==> src/rtl/button_debouncer_if.sv <==
// Button debouncer signal bundle: the raw button input and the cleaned outputs.
// The master side drives the raw button; the slave side is the debouncer.
interface button_debouncer_if;
  logic btn_raw;
  logic btn_level;
  logic btn_press;
  logic btn_release;
  logic dir_toggle;

  modport master (
    output btn_raw,
    input  btn_level,
    input  btn_press,
    input  btn_release,
    input  dir_toggle
  );

  modport slave (
    input  btn_raw,
    output btn_level,
    output btn_press,
    output btn_release,
    output dir_toggle
  );
endinterface

==> src/rtl/button_debouncer.sv <==
// Button debouncer: synchronises a raw bouncing button and accepts a level
// change only after it has held steady for STABLE_CYCLES clocks. Produces a
// clean level, one-cycle press/release pulses and a direction bit that flips
// on every press (reset value 1 = count up).
// Optional feature macro: BTN_AUTO_REPEAT_EN -- while the button stays held,
// btn_press re-fires (and dir_toggle flips) every REPEAT_CYCLES clocks.
module button_debouncer #(
  parameter int STABLE_CYCLES = 1000000,
  parameter int CNT_W         = 20,
  parameter int SYNC_STAGES   = 2,
  parameter int REPEAT_CYCLES = 25000000
) (
  input  logic          clkin,
  input  logic          reset,
  button_debouncer_if.slave bus
);

  typedef enum logic [1:0] {IDLE, PRESS_WAIT, HELD, REL_WAIT} state_t;

  localparam logic [CNT_W-1:0] CNT_MAX = CNT_W'(STABLE_CYCLES - 1);

  logic [SYNC_STAGES-1:0] sync_reg;
  logic                   sync_in;

  state_t           state_reg, state_next;
  logic [CNT_W-1:0] cnt_reg, cnt_next;
  logic             level_reg, level_next;
  logic             press_reg, press_next;
  logic             release_reg, release_next;
  logic             dir_reg, dir_next;

`ifdef BTN_AUTO_REPEAT_EN
  localparam int RPT_W = $clog2(REPEAT_CYCLES);
  localparam logic [RPT_W-1:0] RPT_MAX = RPT_W'(REPEAT_CYCLES - 1);
  logic [RPT_W-1:0] rpt_reg, rpt_next;
`else
  // Repeat period has no meaning without the repeat feature.
  logic unused_repeat;
  assign unused_repeat = ^REPEAT_CYCLES;
`endif

  // Shift the asynchronous button through the synchroniser chain.
  always_ff @(posedge clkin or negedge reset) begin
    if (!reset) sync_reg <= '0;
    else        sync_reg <= {sync_reg[SYNC_STAGES-2:0], bus.btn_raw};
  end

  assign sync_in = sync_reg[SYNC_STAGES-1];

  // State, counters and registered outputs.
  always_ff @(posedge clkin or negedge reset) begin
    if (!reset) begin
      state_reg   <= IDLE;
      cnt_reg     <= '0;
      level_reg   <= 1'b0;
      press_reg   <= 1'b0;
      release_reg <= 1'b0;
      dir_reg     <= 1'b1;
`ifdef BTN_AUTO_REPEAT_EN
      rpt_reg     <= '0;
`endif
    end else begin
      state_reg   <= state_next;
      cnt_reg     <= cnt_next;
      level_reg   <= level_next;
      press_reg   <= press_next;
      release_reg <= release_next;
      dir_reg     <= dir_next;
`ifdef BTN_AUTO_REPEAT_EN
      rpt_reg     <= rpt_next;
`endif
    end
  end

  // Next-state logic; pulses default low so they last exactly one cycle.
  always_comb begin
    state_next   = state_reg;
    cnt_next     = cnt_reg;
    level_next   = level_reg;
    press_next   = 1'b0;
    release_next = 1'b0;
    dir_next     = dir_reg;
`ifdef BTN_AUTO_REPEAT_EN
    rpt_next     = rpt_reg;
`endif
    case (state_reg)
      IDLE: begin
        if (sync_in) begin
          state_next = PRESS_WAIT;
          cnt_next   = '0;
        end
      end
      PRESS_WAIT: begin
        if (!sync_in) begin
          state_next = IDLE;
        end else if (cnt_reg == CNT_MAX) begin
          state_next = HELD;
          level_next = 1'b1;
          press_next = 1'b1;
          dir_next   = ~dir_reg;
`ifdef BTN_AUTO_REPEAT_EN
          rpt_next   = '0;
`endif
        end else begin
          cnt_next = cnt_reg + 1'b1;
        end
      end
      HELD: begin
        if (!sync_in) begin
          state_next = REL_WAIT;
          cnt_next   = '0;
        end
`ifdef BTN_AUTO_REPEAT_EN
        else if (rpt_reg == RPT_MAX) begin
          press_next = 1'b1;
          dir_next   = ~dir_reg;
          rpt_next   = '0;
        end else begin
          rpt_next = rpt_reg + 1'b1;
        end
`endif
      end
      REL_WAIT: begin
        if (sync_in) begin
          state_next = HELD;
`ifdef BTN_AUTO_REPEAT_EN
          rpt_next   = '0;
`endif
        end else if (cnt_reg == CNT_MAX) begin
          state_next   = IDLE;
          level_next   = 1'b0;
          release_next = 1'b1;
        end else begin
          cnt_next = cnt_reg + 1'b1;
        end
      end
      default: state_next = IDLE;
    endcase
  end

  assign bus.btn_level   = level_reg;
  assign bus.btn_press   = press_reg;
  assign bus.btn_release = release_reg;
  assign bus.dir_toggle  = dir_reg;

endmodule

==> src/flat_wrapper.sv <==
// flat-port wrapper written by rule: the top's interface ports become plain ports
module button_debouncer_flat 
#(
  parameter int STABLE_CYCLES = 1000000,
  parameter int CNT_W         = 20,
  parameter int SYNC_STAGES   = 2,
  parameter int REPEAT_CYCLES = 25000000
)
  (clkin, reset, bus_btn_raw, bus_btn_level, bus_btn_press, bus_btn_release, bus_dir_toggle);
  button_debouncer_if bus_i ();
  input  logic clkin;
  input  logic reset;
  input wire logic [$bits(bus_i.btn_raw)-1:0] bus_btn_raw;
  output wire logic [$bits(bus_i.btn_level)-1:0] bus_btn_level;
  output wire logic [$bits(bus_i.btn_press)-1:0] bus_btn_press;
  output wire logic [$bits(bus_i.btn_release)-1:0] bus_btn_release;
  output wire logic [$bits(bus_i.dir_toggle)-1:0] bus_dir_toggle;
  assign bus_i.btn_raw = bus_btn_raw;
  assign bus_btn_level = bus_i.btn_level;
  assign bus_btn_press = bus_i.btn_press;
  assign bus_btn_release = bus_i.btn_release;
  assign bus_dir_toggle = bus_i.dir_toggle;
  button_debouncer #(.STABLE_CYCLES(STABLE_CYCLES), .CNT_W(CNT_W), .SYNC_STAGES(SYNC_STAGES), .REPEAT_CYCLES(REPEAT_CYCLES)) u_core (.clkin(clkin), .reset(reset), .bus(bus_i));
endmodule
==> config.mk <==
export PLATFORM = asap7
export DESIGN_NAME = button_debouncer_flat
export DESIGN_NICKNAME = d
export VERILOG_FILES = /design/src/rtl/button_debouncer_if.sv /design/src/rtl/button_debouncer.sv /design/src/flat_wrapper.sv
export SDC_FILE = /design/constraint.sdc
export NUM_CORES = 1
export LEC_CHECK = 0
export CAP_MARGIN = 20
export CORE_MARGIN = 1.2
export CORE_UTILIZATION = 40
export CORNER = TC
export DETAILED_ROUTE_END_ITERATION = 10
export DONT_BUFFER_PORTS = 1
export MAX_ROUTING_LAYER = M5
export SLEW_MARGIN = 25
export SYNTH_ARGS = -nofsm -noshare
export SYNTH_HDL_FRONTEND = slang
export SYNTH_SLANG_ARGS = --single-unit
export TNS_END_PERCENT = 100
==> constraint.sdc <==
# times in ps, capacitances in fF
create_clock -name clkin -period 363 [get_ports clkin]
set_input_delay 0 -clock clkin [delete_from_list [all_inputs] [get_ports clkin]]
set_output_delay 0 -clock clkin [all_outputs]
set_load 1 [all_outputs]
==> results of run 1 <==
-- cells by family (layout without fill, tap and decap cells) --
group | after synthesis | after routing | share of synthesized area, %
buf+inv | 39 | 44 | 9.219
flops | 28 | 28 | 42.75
simple gates | 75 | 75 | 29.24
compound gates | 36 | 36 | 16.68
xor+xnor | 3 | 3 | 1.938
other cells | 1 | 28 | 0.1762
-- stage by stage --
stage          cell area [sq um]  setup WS (ps)   power (W)  hold WS, ps  instances
2_1_floorplan              26.01          36.22  0.00007995       -26.67        209
3_3_place_gp               26.99          48.02  0.00007997       -23.01        258
3_5_place_dp               26.99          45.34  0.00008030       -22.46        258
4_1_cts                    27.86          40.90   0.0001174        6.696        270
5_1_grt                    27.86          28.45   0.0001217        7.275        270
6_report                   27.86          39.21   0.0001168        9.441        270
-- synthesized netlist by cell type, types with 4 or more instances --
cell and instances:
AND3x1 6, NOR2x1 11, OAI21x1 10, OR3x1 13
OA211x2 5, DFFASRHQNx1 28, AND5x1 4, NAND2x1 11
BUFx2 9, INVx1 26, AO22x1 4, OR4x1 14
AO21x1 8
-- routing by layer --
| metal | vias up | GRT usage, % | wire, microns |
|---|---|---|---|
| M1 | 673 | - | - |
| M2 | 1040 | 13.03 | 183 |
| M3 | 108 | 11.73 | 247 |
| M4 | 7 | 1.525 | 39 |
| M5 | 0 | 1.234 | 7 |
| M6 | 0 | - | 0 |
| M7 | - | - | 0 |
-- power groups by stage --
stage / Sequential (W) / Combinational, W / Clock (W)
2_1_floorplan: 0.0000612 / 0.0000188 / 0
3_3_place_gp: 0.0000632 / 0.0000168 / 0
3_5_place_dp: 0.0000632 / 0.0000171 / 0
4_1_cts: 0.0000611 / 0.0000205 / 0.0000358
5_1_grt: 0.0000614 / 0.0000221 / 0.0000381
6_report: 0.0000612 / 0.0000207 / 0.0000349
-- worst min-delay path: stages --
cell and delay (ps):
BUFx2 13, BUFx2 16, BUFx2 17, BUFx2 58
-- how the worst min path moves through the flow --
stage / slack [ps] / cells past startpoint / endpoint
floorplan: -27 / 0 / u_core.bus.dir_toggle
global placement: -23 / 0 / u_core.bus.dir_toggle
detailed placement: -22 / 0 / u_core.bus.dir_toggle
CTS: 7 / 5 / u_core.sync_reg[0]
global route: 7 / 5 / u_core.sync_reg[0]
finish: 9 / 4 / u_core.cnt_reg[9]
-- cell usage in the layout, fill, tap and decap left out, drive strengths merged, types with 5 or more instances in the layout --
master	synthesis	layout
TIEHI	1	28
OR4	15	15
AO21	8	8
OR3	13	13
AND3	6	6
OA211	5	5
NAND2	11	11
INV	27	27
NOR2	11	11
BUF	12	17
OAI21	10	10
DFFASRHQN	28	28
-- layout make-up --
| cell class | count | share of cell area [%] |
|---|---|---|
| Inverter | 27 | 4.291 |
| Tap cell | 56 | 5.861 |
| Clock buffer | 3 | 0.7849 |
| Sequential cell | 28 | 38.10 |
| Tie cell | 28 | 4.396 |
| Multi-Input combinational cell | 114 | 42.65 |
| Timing Repair Buffer | 14 | 3.925 |
==> impl_metrics.tcl, run 1 <==
set metrics [dict create \
    status "complete, no violations" \
    ys_seq_area_share_pct 42.75 \
    rows 28 \
    yosys.area.top_type_share_pct 42.75 \
    period_share_pct 89.20 \
    drt_first_pass_iters 4 \
    die_w_microns 10.28 \
    r2r_start "u_core.cnt_reg[18]" \
    path_cells "OR3x1, OR5x1, OR4x2, NAND2x1, AO221x1" \
    hold_path.class "input port to asynchronous set/reset pin" \
    htree_num_levels 1 \
    syn_area_per_cell_sq_um 0.1364 \
    nNetsFinal 219 \
    ys_seq_elements 28 \
    gp_congestion 0.6303 \
    worstSetupStartpoint "u_core.cnt_reg[18]" \
    p_seq_share_pct 52.4 \
    crit_arrival_ps 358 \
    post-route-util_pct 47.07 \
    fin_crit_ps 323.8 \
    cp_slowest_cell "DFFASRHQNx1" \
    fill_cells 304 \
    grt_max_degree 29 \
    die_h_microns 10.28 \
    maxCapViolCount 0 \
    largest_register_ffs 20 \
    syn_area_sq_um 24.83 \
    p_leak_nw 17.96 \
    worstRegToRegCells 5 \
    p_int_w 0.00007311 \
    drive_above_1_share_pct 16.36 \
    ioPinCount 7 \
    combPwrFrac_pct 17.7 \
    required_ps 398 \
    cts_max_path_buffers 2 \
    r2r_end "u_core.cnt_reg[3]" \
    wl_microns 479 \
    slew-limit-headroom_pct 60.03 \
    power.density_mw_per_mm2 4190 \
    cts_tree "built" \
    fin_skew_ps 6.753 \
    drcViolationCount 0 \
    worstSetupEndpoint "u_core.cnt_reg[3]" \
    worstSkewPairLatency_ps 52 \
    cts_setup_buffers 0 \
    drv_slew 0 \
    cts.repair.resized 0 \
    cts-root-buf "BUFx2" \
    finalSetupViolations 0 \
    numClockSinks 28 \
    synth_area_leader_cell "DFFASRHQNx1" \
    setup_tns_ps 0 \
    grt_pass1_wl_microns 809 \
    wl_per_cell_microns 1.774 \
    multi_input_area_sq_um 11.88 \
    cts_buffers 3 \
    finalHoldViolCount 0 \
    p_clk_share_pct 29.9 \
    worstSetupPathType "flip-flop to flip-flop" \
    grt_use_total_pct 7.406 \
    yosys_warnings 1 \
    cp-start-kind "flip-flop" \
    syn_inst 182 \
    slowest_delay_ps 81 \
    n_antenna_cell 0 \
    p_sw_share_pct 37.36 \
    initial_core_util_pct 41.95 \
    coreArea_sq_um 59.19 \
    grt_pass1_vias 1722 \
    dp_hpwl_microns 331.1 \
    cts_hold_buf 9 \
    worst_setup_path_end_kind "flip-flop" \
    synthToLayoutAreaGrowth_pct 12.21 \
    cp_top_family "simple AND/OR/NAND/NOR gates" \
    synth_cell_types 29 \
    final-seq-area_sq_um 10.61 \
    num_vias 1828 \
    synth_flop_cell "DFFASRHQNx1" \
    clkTransAtPathRegs_ps 47 \
    fmax_ghz 3.088 \
    ir_worst_vdd_uv 2011 \
    reg2reg_slack_ps 39 \
    p_switching_w 0.00004362 \
    crit_buf_inv 0 \
    viasPerCell 6.770 \
    ys_async_sr_fraction_pct 100.0 \
    rsz0062_at_grt "false" \
    dr.first_iter.drc_count 41 \
    port_buffers 0 \
    tightest_slew_ps 127.9 \
    cp_max_fo 9 \
    ant_nets 0 \
    netlist_top_cells_area "DFFASRHQNx1 43%, OR4x1 5.8%, OAI21x1 4.7%" \
    crit_cells 5 \
    die-area_sq_um 105.6 \
    grt_overflow 0 \
]
Power figures use the tool's default switching activity.
==> run 2: changes to the inputs <==
--- a/config.mk
+++ b/config.mk
@@ -7,7 +7,7 @@
 export LEC_CHECK = 0
 export CAP_MARGIN = 20
 export CORE_MARGIN = 1.2
-export CORE_UTILIZATION = 40
+export CORE_UTILIZATION = 35
 export CORNER = TC
 export DETAILED_ROUTE_END_ITERATION = 10
 export DONT_BUFFER_PORTS = 1
==> run 2 against run 1 <==
Effect of this change: cell area grew 0.68%; maximum frequency is 1.5% lower; total power increased by 3.0%; register-to-register slack lost 5 ps; hold slack got worse by 4.8 ps; critical endpoint unchanged; via count fell by 1.6%; critical path type unchanged; non-clock buffer count is the same; clock power grew 11%; cell count grew 1.9%.
==> impl_metrics.tcl, run 2 (same netlist as run 1, synthesis figures left out) <==
set metrics [dict create \
    wl_m4_microns 33 \
    numClockSinks 28 \
    p_int_w 0.00007422 \
    worstSetupPathType "flip-flop to flip-flop" \
    coreArea_sq_um 67.80 \
    cts_max_path_buffers 2 \
    cp_max_fo 9 \
    placedCellCount 262 \
    setup_tns_ps 0 \
    finalHoldViolCount 0 \
    ioPinCount 7 \
    cts.repair.resized 0 \
    tightest_slew_ps 126.6 \
    m2_length_microns 186 \
    p_sw_share_pct 38.26 \
    combPwrFrac_pct 17.1 \
    wl_per_cell_microns 1.687 \
    finalSetupViolations 0 \
    ir_worst_vdd_uv 1293 \
    worst_setup_path_end_kind "flip-flop" \
    power.density_mw_per_mm2 4287 \
    cp-start-kind "flip-flop" \
    die_w_microns 10.82 \
    largest_register_ffs 20 \
    p_seq_share_pct 50.8 \
    wl_m3_microns 234 \
    num_vias 1799 \
    total_power_w 0.0001203 \
    cts_buffers 3 \
    fmax_ghz 3.043 \
    rsz0062_at_grt "false" \
    fin_skew_ps 6.929 \
    fin_crit_ps 328.6 \
    viasPerCell 6.542 \
    drt_first_pass_iters 4 \
    worstSkewPairLatency_ps 55 \
    status "complete, no violations" \
    cts_setup_buffers 0 \
    whs_ps 4.591 \
    gp_congestion 0.6005 \
    die_h_microns 10.82 \
    port_buffers 0 \
    cts_hold_buf 9 \
    grt_max_degree 29 \
    grt_use_total_pct 6.659 \
    required_ps 401 \
    cts_tree "built" \
    drv_slew 0 \
    crit_arrival_ps 366 \
    htree_num_levels 1 \
    nNetsFinal 219 \
    p_clk_share_pct 32.1 \
    p_leak_nw 18.04 \
    grt_overflow 0 \
    drcViolationCount 0 \
    drive_above_1_share_pct 16.74 \
    die-area_sq_um 117.1 \
    hold_path.class "input port to flip-flop" \
    p_switching_w 0.00004601 \
    period_share_pct 90.53 \
    dr.first_iter.drc_count 44 \
    slew-limit-headroom_pct 60.43 \
    fin_cells 275 \
    fill_cells 368 \
    initial_core_util_pct 36.62 \
    maxCapViolCount 0 \
    synthToLayoutAreaGrowth_pct 12.98 \
    clkTransAtPathRegs_ps 51 \
    ant_nets 0 \
    rows 30 \
    grt_pass1_wl_microns 769 \
    n_antenna_cell 0 \
    wl_microns 464 \
    dp_hpwl_microns 318.5 \
    grt_pass1_vias 1617 \
    layout_common_cells "28 x DFFASRHQNx1, 28 x TIEHIx1, 26 x INVx1" \
    cts-root-buf "BUFx2" \
]
[run 2: cell types whose count changed in the layout (fill, tap and decap cells not counted)]
cell,previous run,this run
INVx3,0,1
[run 2: final timing paths]
path                       depth (start not counted)                    end  slack, ps               start
min in group asynchronous                          4     u_core.cnt_reg[15]          6               reset
min                                                5     u_core.sync_reg[0]          5         bus_btn_raw
max                                                5      u_core.cnt_reg[3]         34  u_core.cnt_reg[16]
min reg2reg                                        1     u_core.sync_reg[1]         46  u_core.sync_reg[0]
max in group asynchronous                          4  u_core.bus.dir_toggle        295               reset
max reg2reg                                        5      u_core.cnt_reg[3]         34  u_core.cnt_reg[16]
[run 2: critical path: stages (launching register included)]
cell and delay (ps):
DFFASRHQNx1 85, OR3x1 39, OR5x1 48, OR4x2 57
NAND2x1 43, AO221x1 38
[run 2: power groups by stage]
stage | registers (W) | logic [W] | clock network, W
after floorplan | 0.0000612 | 0.0000188 | 0
after global placement | 0.0000633 | 0.0000169 | 0
after detailed placement | 0.0000632 | 0.0000170 | 0
after CTS | 0.0000611 | 0.0000204 | 0.0000401
after global routing | 0.0000615 | 0.0000218 | 0.0000426
final | 0.0000611 | 0.0000206 | 0.0000386
[run 2: area by class of cell]
class,count,area (sq um),area share (%)
multi-input combinational,114,11.88,42.36
sequential,28,10.61,37.84
tap,60,1.750,6.237
tie,28,1.225,4.366
inverter,27,1.196,4.262
timing repair buffer,14,1.094,3.898
clock buffer,3,0.2187,0.7796
clock inverter,1,0.07290,0.2599
[run 2: metal layers]
layer / GRT usage [%] / share of wire [%] / vias up
M7: - / 0 / -
M6: - / 0 / 0
M5: 1.323 / 1.9 / 0
M4: 1.134 / 7.1 / 12
M3: 10.27 / 50 / 93
M2: 12.05 / 40 / 1020
M1: - / - / 674
[run 2: through the flow]
step / instance area (sq um) / setup slack (ps) / util, %
2_1_floorplan: 26.01 / 36.22 / -
3_3_place_gp: 27.10 / 47.90 / 39.98
3_5_place_dp: 27.10 / 43.64 / 39.98
4_1_cts: 28.05 / 35.68 / 41.38
5_1_grt: 28.05 / 22.49 / 41.38
6_report: 28.05 / 34.38 / 41.38
==> run 3: changes to the inputs <==
--- a/config.mk
+++ b/config.mk
@@ -7,11 +7,11 @@
 export LEC_CHECK = 0
 export CAP_MARGIN = 20
 export CORE_MARGIN = 1.2
-export CORE_UTILIZATION = 35
+export CORE_UTILIZATION = 37
 export CORNER = TC
+export CTS_BUF_LIST = BUFx4_ASAP7_75t_R BUFx8_ASAP7_75t_R BUFx16f_ASAP7_75t_R
 export DETAILED_ROUTE_END_ITERATION = 10
 export DONT_BUFFER_PORTS = 1
-export MAX_ROUTING_LAYER = M5
 export SLEW_MARGIN = 25
 export SYNTH_ARGS = -nofsm -noshare
 export SYNTH_HDL_FRONTEND = slang
==> run 3 against run 2 <==
Effect of this change: sequential share of layout area hardly changed; critical path type unchanged; critical endpoint unchanged; worst setup slack better by 3.6 ps; register-to-register slack better by 4 ps.
==> impl_metrics.tcl, run 3 (same netlist as run 1, synthesis figures left out) <==
set metrics [dict create \
    status "complete, no violations" \
    worstSkewPairLatency_ps 57 \
    wl_microns 462 \
    final-seq-area_sq_um 10.61 \
    cts_tree "built" \
    n_antenna_cell 0 \
    cp-start-kind "flip-flop" \
    rows 29 \
    slew-limit-headroom_pct 61.00 \
    hold_path.class "input port to flip-flop" \
    path_cells "OR3x1, OR5x1, OR4x2, NAND2x1, AO221x1" \
    drv_slew 0 \
    drt_first_pass_iters 2 \
    port_buffers 0 \
    wl_m3_microns 227 \
    cts_max_path_buffers 2 \
    ioPinCount 7 \
    fin_crit_ps 325.1 \
    multi_input_area_sq_um 11.88 \
    grt_pass1_wl_microns 743 \
    worstSetupPathType "flip-flop to flip-flop" \
    crit_cells 5 \
    wl_m4_microns 30 \
    worstRegToRegCells 5 \
    die_w_microns 10.59 \
    grt_max_degree 29 \
    required_ps 403 \
    m2_length_microns 193 \
    die-area_sq_um 112.2 \
    grt_overflow 0 \
    setup_slack_ps 37.94 \
    min_path_cells 5 \
    synthToLayoutAreaGrowth_pct 13.09 \
    drive_above_1_share_pct 16.74 \
    finalSetupViolations 0 \
    viasPerCell 6.648 \
    post-place-ws_ps 43.92 \
    worstHoldStart "bus_btn_raw" \
    num_vias 1815 \
    cp_max_fo 9 \
    ant_nets 0 \
    period_share_pct 89.55 \
    dr.first_iter.drc_count 35 \
    power.density_mw_per_mm2 4505 \
    layout_common_cells "28 x DFFASRHQNx1, 28 x TIEHIx1, 26 x INVx1" \
    rsz0062_at_grt "false" \
    fmax_ghz 3.076 \
    ir_worst_vdd_uv 1507 \
    cp_top_family "simple AND/OR/NAND/NOR gates" \
    p_leak_nw 18.19 \
    finalHoldViolCount 0 \
    numClockSinks 28 \
    maxCapViolCount 0 \
    grt_pass1_vias 1610 \
    setup_tns_ps 0 \
    coreArea_sq_um 63.42 \
    wl_per_cell_microns 1.692 \
    nNetsFinal 219 \
    worstSetupStartpoint "u_core.cnt_reg[16]" \
    crit_arrival_ps 365 \
    grt_use_total_pct 5.095 \
    cts_setup_buffers 0 \
    dp_hpwl_microns 319.8 \
    cp_slowest_cell "DFFASRHQNx1" \
    fill_cells 328 \
    cts.repair.resized 0 \
    tightest_slew_ps 124.8 \
    worst_setup_path_end_kind "flip-flop" \
    crit_buf_inv 0 \
    die_h_microns 10.59 \
    r2r_start "u_core.cnt_reg[16]" \
    slowest_delay_ps 80 \
    drcViolationCount 0 \
    clkTransAtPathRegs_ps 32 \
    htree_num_levels 1 \
    cts-root-buf "BUFx4" \
    cts_buffers 3 \
    initial_core_util_pct 39.15 \
    gp_congestion 0.5419 \
    largest_register_ffs 20 \
    fin_skew_ps 4.235 \
]
-- run 3: cell count changes in the layout (fill, tap and decap cells not counted) --
cell / previous run / this run
BUFx2: 12 / 9
BUFx4: 0 / 3
-- run 3: final cells by class --
class / instances / area share (%)
tie: 28 / 4.361
clock inverter: 1 / 0.2596
clock buffer: 3 / 1.090
tap: 58 / 6.023
inverter: 27 / 4.258
multi-input combinational: 114 / 42.32
timing repair buffer: 14 / 3.894
sequential: 28 / 37.80
-- run 3: path summary, 6_finish.rpt --
check                                        endpoint  slack (ps)
worst max-delay path                u_core.cnt_reg[3]          38
worst min-delay path               u_core.sync_reg[0]           6
worst max register to register      u_core.cnt_reg[3]          38
worst min register to register     u_core.sync_reg[1]          47
max in group asynchronous       u_core.bus.dir_toggle         296
min in group asynchronous          u_core.cnt_reg[15]           7
-- run 3: stage by stage --
stage	util, %	power (W)	area (sq um)	hold slack, ps	std cells
3_3_place_gp	42.64	0.00008017	27.05	-22.99	260
3_5_place_dp	42.64	0.00008030	27.05	-23.04	260
2_1_floorplan	-	0.00007995	26.01	-26.67	209
5_1_grt	44.28	0.0001311	28.08	5.966	273
6_report	44.28	0.0001265	28.08	6.379	273
4_1_cts	44.28	0.0001275	28.08	6.185	273
-- run 3: where the power goes --
| group | switching (W) | total (W) | internal, W |
|---|---|---|---|
| clock | 0.0000284 | 0.0000447 | 0.0000163 |
| sequential | 0.00000409 | 0.0000614 | 0.0000573 |
| combinational | 0.0000131 | 0.0000204 | 0.00000732 |
-- run 3: routing by layer --
metal | up-vias | track usage (%) | part of all wire [%]
M1 | 674 | - | -
M2 | 1034 | 12.14 | 42
M3 | 95 | 10.19 | 49
M4 | 12 | 1.083 | 6.5
M5 | 0 | 1.272 | 2.2
M6 | 0 | 0 | 0
M7 | - | 0 | 0
-- run 3: worst reg2reg max path, stage delays in order (launching register included) --
cell and delay (ps):
DFFASRHQNx1 80, OR3x1 40, OR5x1 48, OR4x2 57
NAND2x1 45, AO221x1 40
-- run 3: what timing repair did --
item / CTS / global route
hold buffers: 9 / 0
endpoints found under the hold margin: 29 / 0
endpoints found under the setup margin: 0 / 0
